File: src/rtl/fifo_pkg.sv
// Shared definitions for the fifo_sync read-side controller.
package fifo_pkg;

  localparam int DEFAULT_DATA_WIDTH = 8;

  typedef enum logic [1:0] {
    ST_IDLE = 2'd0,
    ST_RUN  = 2'd1,
    ST_STOP = 2'd2
  } state_e;

  // Words owed to the output buffer: those already held plus any read in flight.
  function automatic logic [1:0] occupancy(input logic [1:0] cnt, input logic inflight);
    return cnt + {1'b0, inflight};
  endfunction

endpackage

File: src/rtl/fifo_sync_reader_if.sv
// FIFO-side and stream-side signals of the reader, with the reader as master.
// Handshake: a word transfers in any cycle where m_valid_o and m_ready_i are both high;
// once m_valid_o is high, m_data_o/m_last_o hold until that transfer happens.
interface fifo_sync_reader_if
  import fifo_pkg::*;
#(
  parameter int DATA_WIDTH = DEFAULT_DATA_WIDTH
);
  logic [DATA_WIDTH-1:0] fifo_data_i;
  logic                  fifo_empty_i;
  logic                  fifo_r_en_o;
  logic [DATA_WIDTH-1:0] m_data_o;
  logic                  m_valid_o;
  logic                  m_ready_i;
  logic                  m_last_o;

  modport master (
    input  fifo_data_i, fifo_empty_i, m_ready_i,
    output fifo_r_en_o, m_data_o, m_valid_o, m_last_o
  );

  modport slave (
    output fifo_data_i, fifo_empty_i, m_ready_i,
    input  fifo_r_en_o, m_data_o, m_valid_o, m_last_o
  );
endinterface

File: src/rtl/fifo_reader_buf.sv
// Two-entry in-order skid buffer; the head register drives the output word directly.
module fifo_reader_buf
  import fifo_pkg::*;
#(
  parameter int DATA_WIDTH = DEFAULT_DATA_WIDTH
) (
  input  logic                  clk_i,
  input  logic                  resetn_i,
  input  logic                  push_i,
  input  logic [DATA_WIDTH-1:0] push_data_i,
  input  logic                  pop_i,
  output logic [DATA_WIDTH-1:0] head_o,
  output logic [1:0]            cnt_o
);

  logic [DATA_WIDTH-1:0] head_q, head_d;
  logic [DATA_WIDTH-1:0] tail_q, tail_d;
  logic [1:0]            cnt_q, cnt_d;

  always_comb begin
    head_d = head_q;
    tail_d = tail_q;
    cnt_d  = cnt_q;
    unique case (cnt_q)
      2'd0: begin
        if (push_i) begin
          head_d = push_data_i;
          cnt_d  = 2'd1;
        end
      end
      2'd1: begin
        if (push_i && pop_i) begin
          head_d = push_data_i;
        end else if (push_i) begin
          tail_d = push_data_i;
          cnt_d  = 2'd2;
        end else if (pop_i) begin
          cnt_d = 2'd0;
        end
      end
      default: begin
        // Full: a push can only arrive together with a pop, so the tail shifts up.
        if (pop_i) begin
          head_d = tail_q;
          if (push_i) begin
            tail_d = push_data_i;
          end else begin
            cnt_d = 2'd1;
          end
        end
      end
    endcase
  end

  always_ff @(posedge clk_i or negedge resetn_i) begin
    if (!resetn_i) begin
      head_q <= '0;
      tail_q <= '0;
      cnt_q  <= 2'd0;
    end else begin
      head_q <= head_d;
      tail_q <= tail_d;
      cnt_q  <= cnt_d;
    end
  end

  assign head_o = head_q;
  assign cnt_o  = cnt_q;

endmodule

File: src/rtl/fifo_sync_reader.sv
// Read-side controller for fifo_sync: issues reads, hides the one-cycle read latency
// and presents a valid/ready stream with a per-burst last marker.
module fifo_sync_reader
  import fifo_pkg::*;
#(
  parameter int DATA_WIDTH = DEFAULT_DATA_WIDTH,
  parameter int BURST_LEN  = 4,
  parameter int CNT_BITS   = 16
) (
  input  logic                clk_i,
  input  logic                resetn_i,
  input  logic                enable_i,
  fifo_sync_reader_if.master  bus,
  output logic                busy_o,
  output logic [CNT_BITS-1:0] rd_count_o,
  output state_e              dbg_state_o
);

  localparam int                BEAT_W    = (BURST_LEN > 1) ? $clog2(BURST_LEN) : 1;
  localparam logic [BEAT_W-1:0] BEAT_LAST = BEAT_W'(BURST_LEN - 1);

  state_e              state_q, state_d;
  logic                inflight_q;
  logic [BEAT_W-1:0]   beat_q, beat_d;
  logic [CNT_BITS-1:0] rd_count_q, rd_count_d;

  logic [1:0]            buf_cnt;
  logic [1:0]            occ;
  logic [DATA_WIDTH-1:0] head;
  logic                  m_valid;
  logic                  pop;
  logic                  issue;

  fifo_reader_buf #(
    .DATA_WIDTH (DATA_WIDTH)
  ) u_buf (
    .clk_i       (clk_i),
    .resetn_i    (resetn_i),
    .push_i      (inflight_q),
    .push_data_i (bus.fifo_data_i),
    .pop_i       (pop),
    .head_o      (head),
    .cnt_o       (buf_cnt)
  );

  assign m_valid = (buf_cnt != 2'd0);
  assign pop     = m_valid && bus.m_ready_i;
  assign occ     = occupancy(buf_cnt, inflight_q);

  // A full buffer may still accept a new read when a word leaves this same cycle.
  assign issue = (state_q == ST_RUN) && !bus.fifo_empty_i &&
                 ((occ < 2'd2) || ((occ == 2'd2) && pop));

  always_comb begin
    state_d = state_q;
    unique case (state_q)
      ST_IDLE: if (enable_i) state_d = ST_RUN;
      ST_RUN:  if (!enable_i) state_d = ST_STOP;
      ST_STOP: begin
        if (enable_i) begin
          state_d = ST_RUN;
        end else if (!inflight_q && (buf_cnt == 2'd0)) begin
          state_d = ST_IDLE;
        end
      end
      default: state_d = ST_IDLE;
    endcase
  end

  always_comb begin
    beat_d     = beat_q;
    rd_count_d = rd_count_q;
    if (pop) begin
      beat_d     = (beat_q == BEAT_LAST) ? '0 : beat_q + BEAT_W'(1);
      rd_count_d = rd_count_q + CNT_BITS'(1);
    end
  end

  always_ff @(posedge clk_i or negedge resetn_i) begin
    if (!resetn_i) begin
      state_q    <= ST_IDLE;
      inflight_q <= 1'b0;
      beat_q     <= '0;
      rd_count_q <= '0;
    end else begin
      state_q    <= state_d;
      inflight_q <= issue;
      beat_q     <= beat_d;
      rd_count_q <= rd_count_d;
    end
  end

  assign bus.fifo_r_en_o = issue;
  assign bus.m_data_o    = head;
  assign bus.m_valid_o   = m_valid;
  assign bus.m_last_o    = m_valid && (beat_q == BEAT_LAST);

  assign busy_o      = (state_q != ST_IDLE) || inflight_q || (buf_cnt != 2'd0);
  assign rd_count_o  = rd_count_q;
  assign dbg_state_o = state_q;

endmodule

File: src/flat_wrapper.sv
// flat-port wrapper written by rule: the top's interface ports become plain ports
module fifo_sync_reader_flat import fifo_pkg::*;
#(
  parameter int DATA_WIDTH = DEFAULT_DATA_WIDTH,
  parameter int BURST_LEN  = 4,
  parameter int CNT_BITS   = 16
)
  (clk_i, resetn_i, enable_i, busy_o, rd_count_o, dbg_state_o, bus_fifo_data_i, bus_fifo_empty_i, bus_m_ready_i, bus_fifo_r_en_o, bus_m_data_o, bus_m_valid_o, bus_m_last_o);
  fifo_sync_reader_if #(.DATA_WIDTH(DATA_WIDTH)) bus_i ();
  input  logic clk_i;
  input  logic resetn_i;
  input  logic enable_i;
  output logic busy_o;
  output logic [CNT_BITS-1:0] rd_count_o;
  output state_e dbg_state_o;
  input wire logic [$bits(bus_i.fifo_data_i)-1:0] bus_fifo_data_i;
  input wire logic [$bits(bus_i.fifo_empty_i)-1:0] bus_fifo_empty_i;
  input wire logic [$bits(bus_i.m_ready_i)-1:0] bus_m_ready_i;
  output wire logic [$bits(bus_i.fifo_r_en_o)-1:0] bus_fifo_r_en_o;
  output wire logic [$bits(bus_i.m_data_o)-1:0] bus_m_data_o;
  output wire logic [$bits(bus_i.m_valid_o)-1:0] bus_m_valid_o;
  output wire logic [$bits(bus_i.m_last_o)-1:0] bus_m_last_o;
  assign bus_i.fifo_data_i = bus_fifo_data_i;
  assign bus_i.fifo_empty_i = bus_fifo_empty_i;
  assign bus_i.m_ready_i = bus_m_ready_i;
  assign bus_fifo_r_en_o = bus_i.fifo_r_en_o;
  assign bus_m_data_o = bus_i.m_data_o;
  assign bus_m_valid_o = bus_i.m_valid_o;
  assign bus_m_last_o = bus_i.m_last_o;
  fifo_sync_reader #(.DATA_WIDTH(DATA_WIDTH), .BURST_LEN(BURST_LEN), .CNT_BITS(CNT_BITS)) u_core (.clk_i(clk_i), .resetn_i(resetn_i), .enable_i(enable_i), .bus(bus_i), .busy_o(busy_o), .rd_count_o(rd_count_o), .dbg_state_o(dbg_state_o));
endmodule
File: config.mk
export PLATFORM = asap7
export DESIGN_NAME = fifo_sync_reader_flat
export DESIGN_NICKNAME = d
export VERILOG_FILES = /design/src/rtl/fifo_pkg.sv /design/src/rtl/fifo_sync_reader_if.sv /design/src/rtl/fifo_reader_buf.sv /design/src/rtl/fifo_sync_reader.sv /design/src/flat_wrapper.sv
export SDC_FILE = /design/constraint.sdc
export NUM_CORES = 1
export LEC_CHECK = 0
export ABC_AREA = 0
export BUFFER_PORTS_ARGS = -buffer_cell BUFx4_ASAP7_75t_R
export CORE_MARGIN = 1
export CORE_UTILIZATION = 50
export CORNER = BC
export DETAILED_ROUTE_END_ITERATION = 8
export GPL_TIMING_DRIVEN = 0
export PLACE_DENSITY = 0.74
export SYNTH_ARGS = -nofsm -noshare
export SYNTH_HDL_FRONTEND = slang
export SYNTH_HIERARCHICAL = 1
export SYNTH_MINIMUM_KEEP_SIZE = 0
export SYNTH_SLANG_ARGS = --single-unit
File: constraint.sdc
# times in ps, capacitances in fF
create_clock -name clk_i -period 545 [get_ports clk_i]
set_clock_uncertainty 10 [all_clocks]
set_input_delay 0 -clock clk_i [delete_from_list [all_inputs] [get_ports clk_i]]
set_output_delay 0 -clock clk_i [all_outputs]
set_load 0.5 [all_outputs]
* Word-level counts from Yosys, hierarchy flattened *
Cells that the tools add are included.

cells by class
  multiplexer cells = 21
  reduce and logical (&&, ||, !) cells = 22
  equal/unequal tests = 13
  add/subtract/negate cells = 3
  order comparisons = 1
  bitwise gates (word level) = 1

operator list
  cell                   count
  $mux 8                 6
  $pmux 8 s2             2
  $mux 2                 11
  $add 16x1->16 const B  1
  $reduce_and 3->1       3
  $ne 2x2->1 const B     4
  $logic_and 1x1->1      7
  $eq 2x2->1 const B     3
  $pmux 2 s3             1
  $reduce_bool 2->1      3
  $reduce_and 5->1       1
  $eq 2x1->1 const B     2
  $logic_not 2->1        2
  $pmux 2 s2             1
  $logic_or 1x1->1       3
  $ne 3x1->1 const B     1
  $ne 3x2->1 const B     1
  $ne 3x3->1 const B     1
  $reduce_bool 3->1      1
  $add 2x1->2            1
  $add 2x1->2 const B    1
  $logic_not 1->1        2
  $lt 2x2->1 const B     1
  $ne 2x1->1 const B     1
  $not 1->1              1

word-level totals
  input bits = 13
  output and inout port bits = 30
  bits in registers = 39
  word-level logic and storage cells = 68

* Longest topological paths before layout *
Gate-level depths: netlist of the first run.

  word-level depth = 6
  depth in mapped cells = 10

* Modules after synthesis *
Netlist of the first run, hierarchy kept.

modules (own cells, without submodules)
  module            area an instance (um^2)  instances  cells an instance
  fifo_sync_reader  15.907                   1          104
  fifo_reader_buf   13.982                   1          96

* Worst setup path after synthesis of the first run *
OpenSTA, ideal clock, no wires.

  path type = register to register
  start point = register u_core.u_buf.cnt_q[1] (netlist: u_core/u_buf/cnt_o[1])
  end point = register u_core.u_buf.tail_q[0]
  arrival = 226.0 ps
  cell stages (with the launch flop) = 11
  slack = 294.4 ps
  period minus slack after synthesis = 250.6 ps
  required time = 520.3 ps
  cell sequence = DFFASRHQNx1 INVx2 OAI21x1 BUFx2 INVx1 BUFx4f NOR2x1 AND3x1 BUFx3 OR3x1 OA21x2

between the ends
  cells in the longest elaborated chain, start to end = 5
  elaborated cells between the ends (all ways) = 10
  those cells by class = 2 x eq/ne; 1 x mux; 1 x bitwise; 6 x reduce/logical

ends and longest elaborated chain
  item                                   line                    source
  from (decl)                            fifo_reader_buf.sv:18   logic [1:0] cnt_q, cnt_d;
  from (signal assigned)                 fifo_reader_buf.sv:63   cnt_q <= cnt_d;
  $reduce_bool 2->1 (*)                  fifo_sync_reader.sv:46  assign m_valid = (buf_cnt != 2'd0);
  $logic_and 1x1->1 (*)                  fifo_sync_reader.sv:47  assign pop = m_valid && bus.m_ready_i;
  named net u_core.pop                   fifo_sync_reader.sv:31  logic pop;
  $logic_and 1x1->1                      fifo_reader_buf.sv:32   if (push_i && pop_i) begin
  $ne 2x2->1 (no source line)            n/a
  $reduce_and 3->1 (no source line) (*)  n/a
  to (signal assigned)                   fifo_reader_buf.sv:62   tail_q <= tail_d;
  to (decl)                              fifo_reader_buf.sv:17   logic [DATA_WIDTH-1:0] tail_q, tail_d;

The timed path passes the listed nets; every way through them passes the cells marked *.
A chain may end at the register's enable or synchronous reset.

* Final worst setup path of the first run *
  start point = register u_core.u_buf.cnt_q[1] (netlist: u_core/u_buf/cnt_o[1])
  end point = register u_core.u_buf.tail_q[6]

The elaborated chain is that of the path after synthesis.

==> results.md, run 1 <==
| Group | Metric | Reported |
|:---|:---|:---|
| finish | Combined flip-flop and latch cell area | 14.8 um^2 |
| finish | Ant. Diodes | 0 |
| synthesis | Average cell area after synthesis | 0.149 um^2 |
| synthesis | Adder and majority cell fraction of the synthesized area | 0 |
| worst setup path | Cell family with most CP delay | buffers and inverters |
| synthesis | Post-synthesis register bit count | 39 |
| synthesis | Simple-gate share of the synthesized area | 0.167 |
| drt | DRC violations left | 0 |
| worst setup path | Arrival time of data at the critical path endpoint | 315 ps |
| clock network | Number of buffers inserted to repair setup after CTS | 0 |
| finish | Area added between synthesis and finish | 36.1% |
| worst setup path | Cells along the critical path | INVx2, OAI21x1, BUFx2, INVx1, BUFx4f, NOR2x1, AND3x1, BUFx3, NOR2x2, OA21x2, BUFx2 |
| synthesis | Post-synthesis instance area | 29.9 um^2 |
| drt | Via/cell ratio | 5.80 |
| synthesis | Top cell type by total area after synthesis | DFFASRHQNx1_ASAP7_75t_R |
| finish | Number of nets in the layout | 333 |
| finish | Count of non-filler cells in the finished layout | 376 |
| power and ir drop | LEAKAGE | 21.5 nW |
| worst setup path | Number of buffer and inverter stages on the critical path | 6 |
| worst setup path | Sort of element at the end of the critical path | register |
| synthesis | Share of synthesized area occupied by flip-flops and latches | 0.495 |
| drt | Final wirelength | 525 um |
| placed design | Placed cells | 335 |
| clock network | CTS Buffer Depth | 2 |
| synthesis | Top cell type's share of synthesized area | 0.495 |
| placed design | Half-perimeter wire length after placement | 362 um |
| clock network | Number of levels the H-tree was split into | 2 |
| sta | Total Neg Setup Slack | 0 ps |
| synthesis | Cell variety after synth | 32 |
| synthesis | Most used flip-flop cell after synthesis | DFFASRHQNx1_ASAP7_75t_R |
| sta | Max Transition Viols Final | 0 |
| synthesis | Compound-gate portion of the synthesized area | 0.143 |
| clock network | Clock insertion delay at the later pin of the skew report | 38 ps |
| sta | Relative slew slack | 0.599 |
| worst setup path | Critical path data required time | 570 ps |
| sta | Final Hold Vio Count | 0 |
| worst hold path | Hold Crit Class | input pin to register |
| placed design | GPL Wtd Cong | 0.530 |
| drt | First-pass detailed-route iteration total | 3 |
| clock network | Clock tree root buffer cell | BUFx2_ASAP7_75t_R |
| drt | Vias after detailed routing | 2,181 |
| sta | Final period util | 0.532 |
| floorplanning | Starting Density | 0.516 |
| worst setup path | Worst Setup Path Type | register to register |
| synthesis | Cell count after synthesis | 200 |
| sta | Setup-failing EPs final | 0 |
| clock network | Clock tree from TritonCTS | done |
| global routing | Total congestion overflow | 0 |
| clock network | Number of clock sinks | 39 |
| drt | Number of DRC violations after detailed-routing iteration 0 | 47 |
| status | Run status | finished, final reports clean |
| synthesis | Async set-or-reset flop fraction in the synthesized netlist | 1.00 |
| sta | Crit path time final | 290 ps |
| worst setup path | Highest-delay cell along the critical path | DFFASRHQNx1_ASAP7_75t_R |
| clock network | Cts bufs inserted | 5 |
| sta | Worst Slack Setup Final | 255 ps |
| sta | Slew at the pin closest to its max-slew limit | 128 ps |
| global routing | Global-route wire length before repair | 882 um |
| drt | Routed Antenna Nets | 0 |
| floorplanning | Overall die area | 94.7 um^2 |
| drt | Routed WL per cell | 1.40 um |
| global routing | Maximum number of pins on one net before global-route repair | 40 |
| power and ir drop | Power per standard cell area | 11,900 nW/um^2 |
| synthesis | Cell with the most instances after synthesis | INVx1_ASAP7_75t_R |
| synthesis | Warnings from Yosys | 34 |
| clock network | CTS clock-pin slew for the worst setup and hold paths | 25 ps |
| placed design | Pre-CTS setup slack | 273 ps |
| global routing | Combined global-route utilization of all metal layers | 0.0716 |
| sta | Unrepaired setup endpoints after global routing | no |
| floorplanning | Height of the chip | 9.73 um |
| sta | Achievable clock frequency | 3450 MHz |
| floorplanning | # IOs | 43 |
| global routing | Number of global-route vias before repair | 2,067 |
| synthesis | Largest family of logic cells by synthesized area | simple AND/OR/NAND/NOR gates |
| floorplanning | Number of placement rows | 28 |
| placed design | Number of buffers inserted by port buffering | 42 |
| clock network | Total of cells resized after clock tree synthesis | 0 |
| floorplanning | Overall die width | 9.73 um |
| flow run | Max-cap violation count | 0 |
| finish | Multi-input combinational cell area | 12.1 um^2 |
| worst setup path | Startpoint types | register |
| worst setup path | Worst path most repeated cell | BUFx2_ASAP7_75t_R |
| finish | Ratio of cells with drive above 1 in the final layout | 0.403 |
| floorplanning | Area of the placeable core | 58.0 um^2 |
| finish | Number of filler cells placed in the layout | 313 |
| worst setup path | Slowest cell delay on critical path | 55 ps |
| worst setup path | CP max FO | 10 |
| synthesis | Top post-synthesis cells by area | DFFASRHQNx1_ASAP7_75t_R, INVx1_ASAP7_75t_R, XNOR2x1_ASAP7_75t_R |
| synthesis | Xor/xnor cell area share of the yosys netlist | 0.0951 |
| power and ir drop | Worst ir drop on vdd | 2460 uV |
| synthesis | Most instantiated cells after synthesis | INVx1_ASAP7_75t_R, DFFASRHQNx1_ASAP7_75t_R, OR3x1_ASAP7_75t_R |
==> worst register-to-register path, stage by stage, from the launching register on <==
cell and delay, ps:
DFFASRHQNx1_ASAP7_75t_R 55, INVx2_ASAP7_75t_R 20, OAI21x1_ASAP7_75t_R 35, BUFx2_ASAP7_75t_R 35
INVx1_ASAP7_75t_R 13, BUFx4f_ASAP7_75t_R 18, NOR2x1_ASAP7_75t_R 10, AND3x1_ASAP7_75t_R 19
BUFx3_ASAP7_75t_R 19, NOR2x2_ASAP7_75t_R 18, OA21x2_ASAP7_75t_R 22, BUFx2_ASAP7_75t_R 13
==> registers in the layout (all words and copies together), names as in the netlist <==
signal               count
u_core/beat_q            2
u_core/dbg_state_o       2
u_core/u_buf/head_o      8
u_core/rd_count_o       16
u_core/u_buf/cnt_o       2
u_core/inflight_q        1
u_core/u_buf/tail_q      8
==> through the flow <==
step / hold WS [ps] / total power (W) / utilization / area [um^2]
floorplan: -26.9 / 0.000337 / - / 31.5
global placement: 4.90 / 0.000398 / 0.646 / 37.4
detailed placement: 4.85 / 0.000401 / 0.646 / 37.4
CTS: 1.69 / 0.000484 / 0.702 / 40.7
global route: 2.86 / 0.000500 / 0.702 / 40.7
finish: 3.14 / 0.000483 / 0.702 / 40.7
==> layout by cell type, fill, tap and decap left out, drive strengths merged <==
| cell | n |
|---|---|
| OAI21 | 4 |
| AND4 | 1 |
| OA211 | 10 |
| OR4 | 7 |
| DFFASRHQN | 39 |
| AND2 | 4 |
| INV | 45 |
| AOI21 | 9 |
| XOR2 | 1 |
| AND3 | 4 |
| BUF | 91 |
| AO221 | 1 |
| TIEHI | 39 |
| OR5 | 7 |
| OA22 | 1 |
| NOR2 | 4 |
| OAI22 | 1 |
| OR2 | 1 |
| OA21 | 10 |
| OR3 | 15 |
| XNOR2 | 16 |
| NAND2 | 9 |
| AO22 | 1 |
==> what timing repair did <==
action,4_1_cts,5_1_grt
endpoints found under the setup margin,0,0
hold endpoints to repair,63,0
hold buffers,34,0
==> layout make-up <==
cell class	count	area share
well taps	56	0.0401
tie cells	39	0.0419
flip-flops and latches	39	0.363
plain buffers	8	0.0226
repair buffers	76	0.166
inverters	45	0.0487
clock buffers	7	0.0190
multi-input cells	106	0.298
==> layer usage <==
metal / GRT usage / vias to the layer above / wire [um]
M4: 0.0224 / 28 / 49
M1: - / 839 / -
M7: 0 / - / 0
M3: 0.136 / 133 / 257
M2: 0.160 / 1181 / 191
M5: 0.0339 / 0 / 26
M6: 0 / 0 / 0
==> cell families (layout without fill, tap and decap cells) <==
group | Yosys count | count (layout)
buf+inv | 53 | 136
other cells | 2 | 39
simple gates | 52 | 52
xor+xnor | 17 | 17
compound gates | 37 | 37
flops | 39 | 39
==> path summary, 6_finish.rpt <==
path,start,endpoint,slack [ps],depth (start not counted)
max in group asynchronous,resetn_i,u_core/rd_count_o[6],488,4
min in group asynchronous,resetn_i,u_core/u_buf/head_o[7],8,4
setup / recovery,u_core/u_buf/cnt_o[1],u_core/u_buf/tail_q[6],255,11
setup reg to reg,u_core/u_buf/cnt_o[1],u_core/u_buf/tail_q[6],255,11
hold reg to reg,u_core/u_buf/head_o[6],u_core/u_buf/head_o[6],29,1
hold / removal,enable_i,u_core/dbg_state_o[1],3,6
==> report_power, final <==
group	total (W)	leakage, nW	switching, W	internal (W)
Sequential	0.000184	4.46	0.0000334	0.000151
Combinational	0.000231	16.4	0.0000926	0.000139
Clock	0.0000670	0.598	0.0000340	0.0000330
Note: power is estimated with default switching activity, not from simulation.
==> run 2: changes to the inputs <==
--- a/config.mk
+++ b/config.mk
@@ -12,7 +12,7 @@
 export CORNER = BC
 export DETAILED_ROUTE_END_ITERATION = 8
 export GPL_TIMING_DRIVEN = 0
-export PLACE_DENSITY = 0.74
+export PLACE_DENSITY = 0.77
 export SYNTH_ARGS = -nofsm -noshare
 export SYNTH_HDL_FRONTEND = slang
 export SYNTH_HIERARCHICAL = 1
==> constraint.sdc (replaced) <==
# times in ps, capacitances in fF
create_clock -name clk_i -period 260 [get_ports clk_i]
set_clock_uncertainty 10 [all_clocks]
set_input_delay 0 -clock clk_i [delete_from_list [all_inputs] [get_ports clk_i]]
set_output_delay 0 -clock clk_i [all_outputs]
set_load 0.5 [all_outputs]
==> results.md, run 2 (same netlist as run 1, synthesis figures left out) <==
| Group | Metric | Reported | Delta |
|:---|:---|:---|:---|
| status | Run status | finished, final reports clean |  |
| worst setup path | Arrival time of data at the critical path endpoint | 266 ps | -49 ps |
| flow run | Max-cap violation count | 0 | unchanged |
| finish | Flip-flop count of the largest register, all copies and words added | 16 | unchanged |
| floorplanning | Height of the chip | 9.73 um | unchanged |
| sta | Achievable clock frequency | 4000 MHz | +16% |
| finish | Combined flip-flop and latch cell area | 14.8 um^2 | unchanged |
| worst setup path | Critical path data required time | 275 ps | -295 ps |
| drt | Routed Antenna Nets | 0 | unchanged |
| power and ir drop | Design Power | 0.00100 W | +110% |
| global routing | Total congestion overflow | 0 | unchanged |
| finish | Area added between synthesis and finish | 37.3% |  |
| worst setup path | Cells along the critical path | INVx2, OAI21x1, BUFx2, INVx1, BUFx4f, NOR2x1, AND3x1, BUFx3, NOR2x2, OA21x2 |  |
| power and ir drop | Power per standard cell area | 24,500 nW/um^2 | +110% |
| finish | Leading cell type in the layout, fill and taps excluded | INVx1_ASAP7_75t_R |  |
| clock network | Clock insertion delay at the later pin of the skew report | 37 ps | about the same |
| worst setup path | Number of buffer and inverter stages on the critical path | 5 | -1 |
| finish | Ratio of cells with drive above 1 in the final layout | 0.410 | +0.00737 |
| clock network | CTS clock-pin slew for the worst setup and hold paths | 25 ps | about the same |
| sta | Max Transition Viols Final | 0 | unchanged |
| clock network | Cts bufs inserted | 5 | unchanged |
| drt | First-pass detailed-route iteration total | 3 | unchanged |
| finish | Ant. Diodes | 0 | unchanged |
| placed design | Standard cell area after detailed placement | 37.4 um^2 | unchanged |
| sta | Slew at the pin closest to its max-slew limit | 139 ps | +10.4 ps |
| clock network | Number of levels the H-tree was split into | 2 | unchanged |
| finish | Number of filler cells placed in the layout | 326 | +4.2% |
| floorplanning | Area of the placeable core | 58.0 um^2 | unchanged |
| drt | DRC violations left | 0 | unchanged |
| floorplanning | # IOs | 43 | unchanged |
| finish | Commonest non-fill, non-tap cells in the layout | INVx1_ASAP7_75t_R, BUFx2_ASAP7_75t_R, BUFx4_ASAP7_75t_R |  |
| power and ir drop | LEAKAGE | 21.8 nW | +1.4% |
| drt | Via/cell ratio | 5.86 | +0.99% |
| finish | End-of-flow core utilization | 0.708 | +0.00604 |
| global routing | Number of global-route vias before repair | 2,124 | +2.8% |
| placed design | GPL Wtd Cong | 0.526 | -0.90% |
| clock network | Number of clock sinks | 39 | unchanged |
| placed design | Half-perimeter wire length after placement | 372 um | +2.6% |
| floorplanning | Number of placement rows | 28 | unchanged |
| finish | Count of non-filler cells in the finished layout | 380 | +1.1% |
| sta | Unrepaired setup endpoints after global routing | no |  |
| finish | Multi-input combinational cell area | 12.1 um^2 | unchanged |
| sta | Final Hold Vio Count | 0 | unchanged |
| clock network | Clock tree root buffer cell | BUFx2_ASAP7_75t_R |  |
| drt | Number of DRC violations after detailed-routing iteration 0 | 41 | -13% |
| worst hold path | Hold Crit Class | input pin to register |  |
| finish | Number of nets in the layout | 337 | +1.2% |
| floorplanning | Overall die area | 94.7 um^2 | unchanged |
| floorplanning | Starting Density | 0.516 | unchanged |
| sta | Crit path time final | 250 ps | -39.6 ps |
| drt | Final wirelength | 547 um | +4.2% |
| global routing | Maximum number of pins on one net before global-route repair | 40 | unchanged |
| finish | Fin area | 41.0 um^2 | +0.86% |
| global routing | Global-route wire length before repair | 947 um | +7.4% |
| clock network | Clock tree from TritonCTS | done |  |
| worst setup path | Worst Setup Path Type | register to register |  |
| drt | Vias after detailed routing | 2,226 | +2.1% |
| placed design | Placed cells | 335 | unchanged |
| placed design | Number of buffers inserted by port buffering | 42 | unchanged |
| sta | Relative slew slack | 0.567 | -0.0325 |
| sta | Final period util | 0.962 | +0.430 |
| worst setup path | Startpoint types | register |  |
| worst setup path | Sort of element at the end of the critical path | register |  |
| worst setup path | Highest-delay cell along the critical path | DFFASRHQNx1_ASAP7_75t_R |  |
| drt | Routed WL per cell | 1.44 um | +3.1% |
| floorplanning | Overall die width | 9.73 um | unchanged |
| power and ir drop | Worst ir drop on vdd | 5900 uV | +140% |
| global routing | Combined global-route utilization of all metal layers | 0.0751 | +0.00348 |
| worst setup path | Slowest cell delay on critical path | 56 ps | about the same |
| sta | Setup-failing EPs final | 0 | unchanged |
| clock network | CTS Buffer Depth | 2 | unchanged |
| worst setup path | Cell family with most CP delay | buffers and inverters |  |
| worst setup path | CP max FO | 10 | unchanged |
[run 2: worst min-delay path: cells and delay by family]
kind / cells / cell delay [ps]
buffers and inverters: 5 / 54
AOI/OAI and AO/OA: 1 / 11
[run 2: layout make-up]
| cell class | instances | share of cell area |
|---|---|---|
| repair buffers | 80 | 0.173 |
| flip-flops and latches | 39 | 0.360 |
| tie cells | 39 | 0.0416 |
| multi-input cells | 106 | 0.295 |
| well taps | 56 | 0.0398 |
| plain buffers | 8 | 0.0224 |
| clock buffers | 7 | 0.0188 |
| inverters | 45 | 0.0483 |
[run 2: power breakdown]
group | internal [W] | switching (W) | total [W]
clock network | 0.0000693 | 0.0000722 | 0.000141
logic | 0.000283 | 0.000195 | 0.000479
registers | 0.000316 | 0.0000678 | 0.000384
[run 2: worst paths after layout]
kind	start	end	slack, ps	depth (start not counted)
max reg2reg	u_core/u_buf/cnt_o[1]	u_core/u_buf/tail_q[3]	10	10
max	u_core/u_buf/cnt_o[1]	u_core/u_buf/tail_q[3]	10	10
min reg2reg	u_core/u_buf/head_o[3]	u_core/u_buf/head_o[3]	30	1
min in group asynchronous	resetn_i	u_core/rd_count_o[6]	5	4
min	enable_i	u_core/dbg_state_o[1]	3	6
max in group asynchronous	resetn_i	u_core/u_buf/head_o[3]	198	4
[run 2: timing repair]
item,4_1_cts,5_1_grt
pin swaps,1,0
hold endpoints to repair,60,2
hold buffers,33,1
setup endpoints to repair,16,8
gates resized for setup,0,0
setup buffers,1,3
[run 2: stage by stage]
| step | hold WS (ps) | worst slack, ps | TNS, ps |
|---|---|---|---|
| after floorplan | -26.9 | 9.37 | 0 |
| after global placement | 5.03 | -8.18 | -62.8 |
| after detailed placement | 5.36 | -8.87 | -69.0 |
| after CTS | 0.492 | 7.98 | 0 |
| after global routing | 2.27 | 0.312 | 0 |
| final | 3.17 | 9.83 | 0 |
[run 2: metal layers]
metal  part of all wire  GRT usage  up-vias  routed length [um]
M7                    0          0        -                   0
M6                    0          0        0                   0
M5                0.040     0.0299        0                  22
M4                0.084     0.0224       26                  46
M3                 0.52      0.152      141                 283
M2                 0.35      0.162     1212                 194
M1                    -          -      847                   -
==> run 3: changes to the inputs <==
--- a/config.mk
+++ b/config.mk
@@ -13,6 +13,7 @@
 export DETAILED_ROUTE_END_ITERATION = 8
 export GPL_TIMING_DRIVEN = 0
 export PLACE_DENSITY = 0.77
+export SETUP_SLACK_MARGIN = 30.0
 export SYNTH_ARGS = -nofsm -noshare
 export SYNTH_HDL_FRONTEND = slang
 export SYNTH_HIERARCHICAL = 1
==> results.md, run 3 (same netlist as run 1, synthesis figures left out) <==
| Group | Metric | Reported | Delta |
|:---|:---|:---|:---|
| clock network | Clock insertion delay at the later pin of the skew report | 38 ps | about the same |
| power and ir drop | Power per standard cell area | 24,400 nW/um^2 | -0.49% |
| clock network | Number of clock sinks | 39 | unchanged |
| sta | Unrepaired setup endpoints after global routing | no |  |
| worst setup path | Destination of the worst register-to-register timing path | u_core/u_buf/tail_q[1] |  |
| clock network | Cts bufs inserted | 5 | unchanged |
| floorplanning | Overall die area | 94.7 um^2 | unchanged |
| worst setup path | Sort of element at the end of the critical path | register |  |
| placed design | GPL Wtd Cong | 0.552 | +5.0% |
| sta | Max Transition Viols Final | 0 | unchanged |
| sta | Crit path time final | 213 ps | -37.6 ps |
| clock network | CTS Buffer Depth | 2 | unchanged |
| drt | Via/cell ratio | 5.71 | -2.5% |
| drt | Routed Antenna Nets | 0 | unchanged |
| worst setup path | Cell family with most CP delay | buffers and inverters |  |
| placed design | Half-perimeter wire length after placement | 374 um | +0.43% |
| power and ir drop | Power share of the combinational group | 0.486 | +0.009 |
| floorplanning | Height of the chip | 9.73 um | unchanged |
| worst setup path | Arrival time of data at the critical path endpoint | 237 ps | -28 ps |
| status | Run status | finished, violations left |  |
| floorplanning | Area of the placeable core | 58.0 um^2 | unchanged |
| drt | First-pass detailed-route iteration total | 4 | +1 |
| global routing | Total congestion overflow | 0 | unchanged |
| floorplanning | Number of placement rows | 28 | unchanged |
| worst setup path | Startpoint types | register |  |
| drt | Final wirelength | 531 um | -2.9% |
| sta | Achievable clock frequency | 4700 MHz | +18% |
| clock network | Clock tree root buffer cell | BUFx2_ASAP7_75t_R |  |
| drt | Number of DRC violations after detailed-routing iteration 0 | 60 | +46% |
| worst setup path | Setup slack of the worst register-to-register path | 47 ps | +38 ps |
| drt | Vias after detailed routing | 2,164 | -2.8% |
| power and ir drop | Cell internal pwr | 0.000666 W | -0.51% |
| power and ir drop | Switching power as a share of total power | 0.335 | +0.000607 |
| worst setup path | Worst path depth | 10 | unchanged |
| clock network | Total of cells resized after clock tree synthesis | 0 | unchanged |
| sta | Final period util | 0.817 | -0.145 |
| sta | Slew at the pin closest to its max-slew limit | 128 ps | -11.0 ps |
| finish | Area added between synthesis and finish | 37.4% | about the same |
| worst setup path | Cells along the critical path | INVx2, OAI21x1, BUFx6f, INVx3, BUFx6f, NOR2x2, AND3x1, BUFx3, NOR2x2, OA21x2 |  |
| finish | Commonest non-fill, non-tap cells in the layout | BUFx4_ASAP7_75t_R, INVx1_ASAP7_75t_R, BUFx2_ASAP7_75t_R |  |
| worst setup path | Highest-delay cell along the critical path | DFFASRHQNx1_ASAP7_75t_R |  |
| global routing | Maximum number of pins on one net before global-route repair | 40 | unchanged |
| placed design | Number of buffers inserted by port buffering | 42 | unchanged |
| floorplanning | # IOs | 43 | unchanged |
| power and ir drop | Clk pwr share | 0.133 | -0.008 |
| flow run | Max-cap violation count | 0 | unchanged |
| floorplanning | Overall die width | 9.73 um | unchanged |
| sta | Final Hold Vio Count | 2 | +2 |
| finish | Ant. Diodes | 0 | unchanged |
| worst setup path | Critical path data required time | 285 ps | +9 ps |
| drt | DRC violations left | 0 | unchanged |
| worst setup path | Reg2Reg Depth | 10 | unchanged |
| clock network | CTS clock-pin slew for the worst setup and hold paths | 25 ps | about the same |
| sta | Worst hold margin | -2.64 ps | -5.82 ps |
| sta | Total Neg Setup Slack | 0 ps | unchanged |
| worst setup path | CP startpoint | u_core/u_buf/cnt_o[1] |  |
| power and ir drop | LEAKAGE | 21.9 nW | +0.67% |
| worst setup path | Number of buffer and inverter stages on the critical path | 5 | unchanged |
| worst setup path | Worst setup endpoint | u_core/u_buf/tail_q[1] |  |
| worst setup path | Slowest cell delay on critical path | 49 ps | -7 ps |
| clock network | Clock tree from TritonCTS | done |  |
| placed design | Pre-CTS setup slack | 11.0 ps | +19.9 ps |
| global routing | Combined global-route utilization of all metal layers | 0.0733 | -0.00179 |
| power and ir drop | Worst ir drop on vdd | 5280 uV | -11% |
| sta | Setup-failing EPs final | 0 | unchanged |
| finish | Number of nets in the layout | 335 | -0.59% |
| sta | Worst Slack Setup Final | 47.5 ps | +37.6 ps |
| clock network | Number of levels the H-tree was split into | 2 | unchanged |
| worst setup path | Startpoint of the most critical register-to-register path | u_core/u_buf/cnt_o[1] |  |
| sta | Relative slew slack | 0.601 | +0.0345 |
| finish | Flip-flop count of the largest register, all copies and words added | 16 | unchanged |
| status | Failing checks | negative hold slack |  |
| global routing | Global-route wire length before repair | 918 um | -3.1% |
| power and ir drop | Switching Power | 0.000335 W | -0.24% |
| worst setup path | CP max FO | 10 | unchanged |
| worst setup path | Worst Setup Path Type | register to register |  |
| global routing | Number of global-route vias before repair | 2,103 | -0.99% |
| drt | Routed WL per cell | 1.40 um | -2.7% |
| power and ir drop | Power share of the sequential group | 0.381 | -0.002 |
| floorplanning | Starting Density | 0.516 | unchanged |
| worst hold path | Hold Crit Class | input pin to async pin |  |
| finish | Ratio of cells with drive above 1 in the final layout | 0.418 | +0.00746 |
## run 3: final cells by class
| type | instances | area [um^2] |
|---|---|---|
| Tie cell | 39 | 1.71 |
| Sequential cell | 39 | 14.8 |
| Clock buffer | 8 | 0.744 |
| Fill cell | 316 | 16.9 |
| Timing Repair Buffer | 78 | 6.97 |
| Tap cell | 56 | 1.63 |
| Inverter | 45 | 2.03 |
| Buffer | 8 | 1.02 |
| Multi-Input combinational cell | 106 | 12.2 |
## run 3: what timing repair did
| action | CTS | global route |
|---|---|---|
| hold buffers | 32 | 0 |
| pin swaps | 1 | 0 |
| endpoints found under the hold margin | 64 | 0 |
| setup endpoints to repair | 16 | 8 |
| setup buffers | 3 | 1 |
## run 3: worst reg2reg max path: stages, from the launching register on
cell and delay, ps:
DFFASRHQNx1_ASAP7_75t_R 49, INVx2_ASAP7_75t_R 10, OAI21x1_ASAP7_75t_R 15, BUFx6f_ASAP7_75t_R 20, INVx3_ASAP7_75t_R 7, BUFx6f_ASAP7_75t_R 14, NOR2x2_ASAP7_75t_R 7, AND3x1_ASAP7_75t_R 17
BUFx3_ASAP7_75t_R 20, NOR2x2_ASAP7_75t_R 18, OA21x2_ASAP7_75t_R 22
## run 3: power by group through the flow
stage	Sequential [W]	Clock [W]	Combinational [W]
2_1_floorplan	0.000386	0	0.000331
3_3_place_gp	0.000392	0	0.000453
3_5_place_dp	0.000394	0	0.000457
4_1_cts	0.000381	0.000135	0.000485
5_1_grt	0.000387	0.000140	0.000509
6_report	0.000381	0.000133	0.000486
## run 3: how the worst min path moves through the flow
stage,from,to,slack [ps],cells past startpoint
detailed placement,resetn_i,u_core/rd_count_o[6],5,1
global route,resetn_i,u_core/rd_count_o[6],2,3
CTS,resetn_i,u_core/rd_count_o[6],0.03,3
global placement,resetn_i,u_core/rd_count_o[6],5,1
floorplan,resetn_i,u_core/beat_q[0],-27,0
finish,resetn_i,u_core/rd_count_o[6],-3,3
## run 3: per-stage QoR
step                 util  cell area (um^2)  instances  power [W]
finish              0.708              41.1        379    0.00100
floorplan               -              31.7        237   0.000716
global route        0.708              41.1        379    0.00104
global placement    0.649              37.6        335   0.000845
CTS                 0.707              41.0        378    0.00100
detailed placement  0.649              37.6        335   0.000851
## run 3: per-layer routing
layer	part of all wire	vias to the layer above	global-route usage	routed length, um
M7	0	-	0	0
M6	0	0	0	0
M5	0.041	0	0.0286	22
M4	0.085	28	0.0224	45
M3	0.51	138	0.151	270
M2	0.36	1153	0.156	192
M1	-	845	-	-
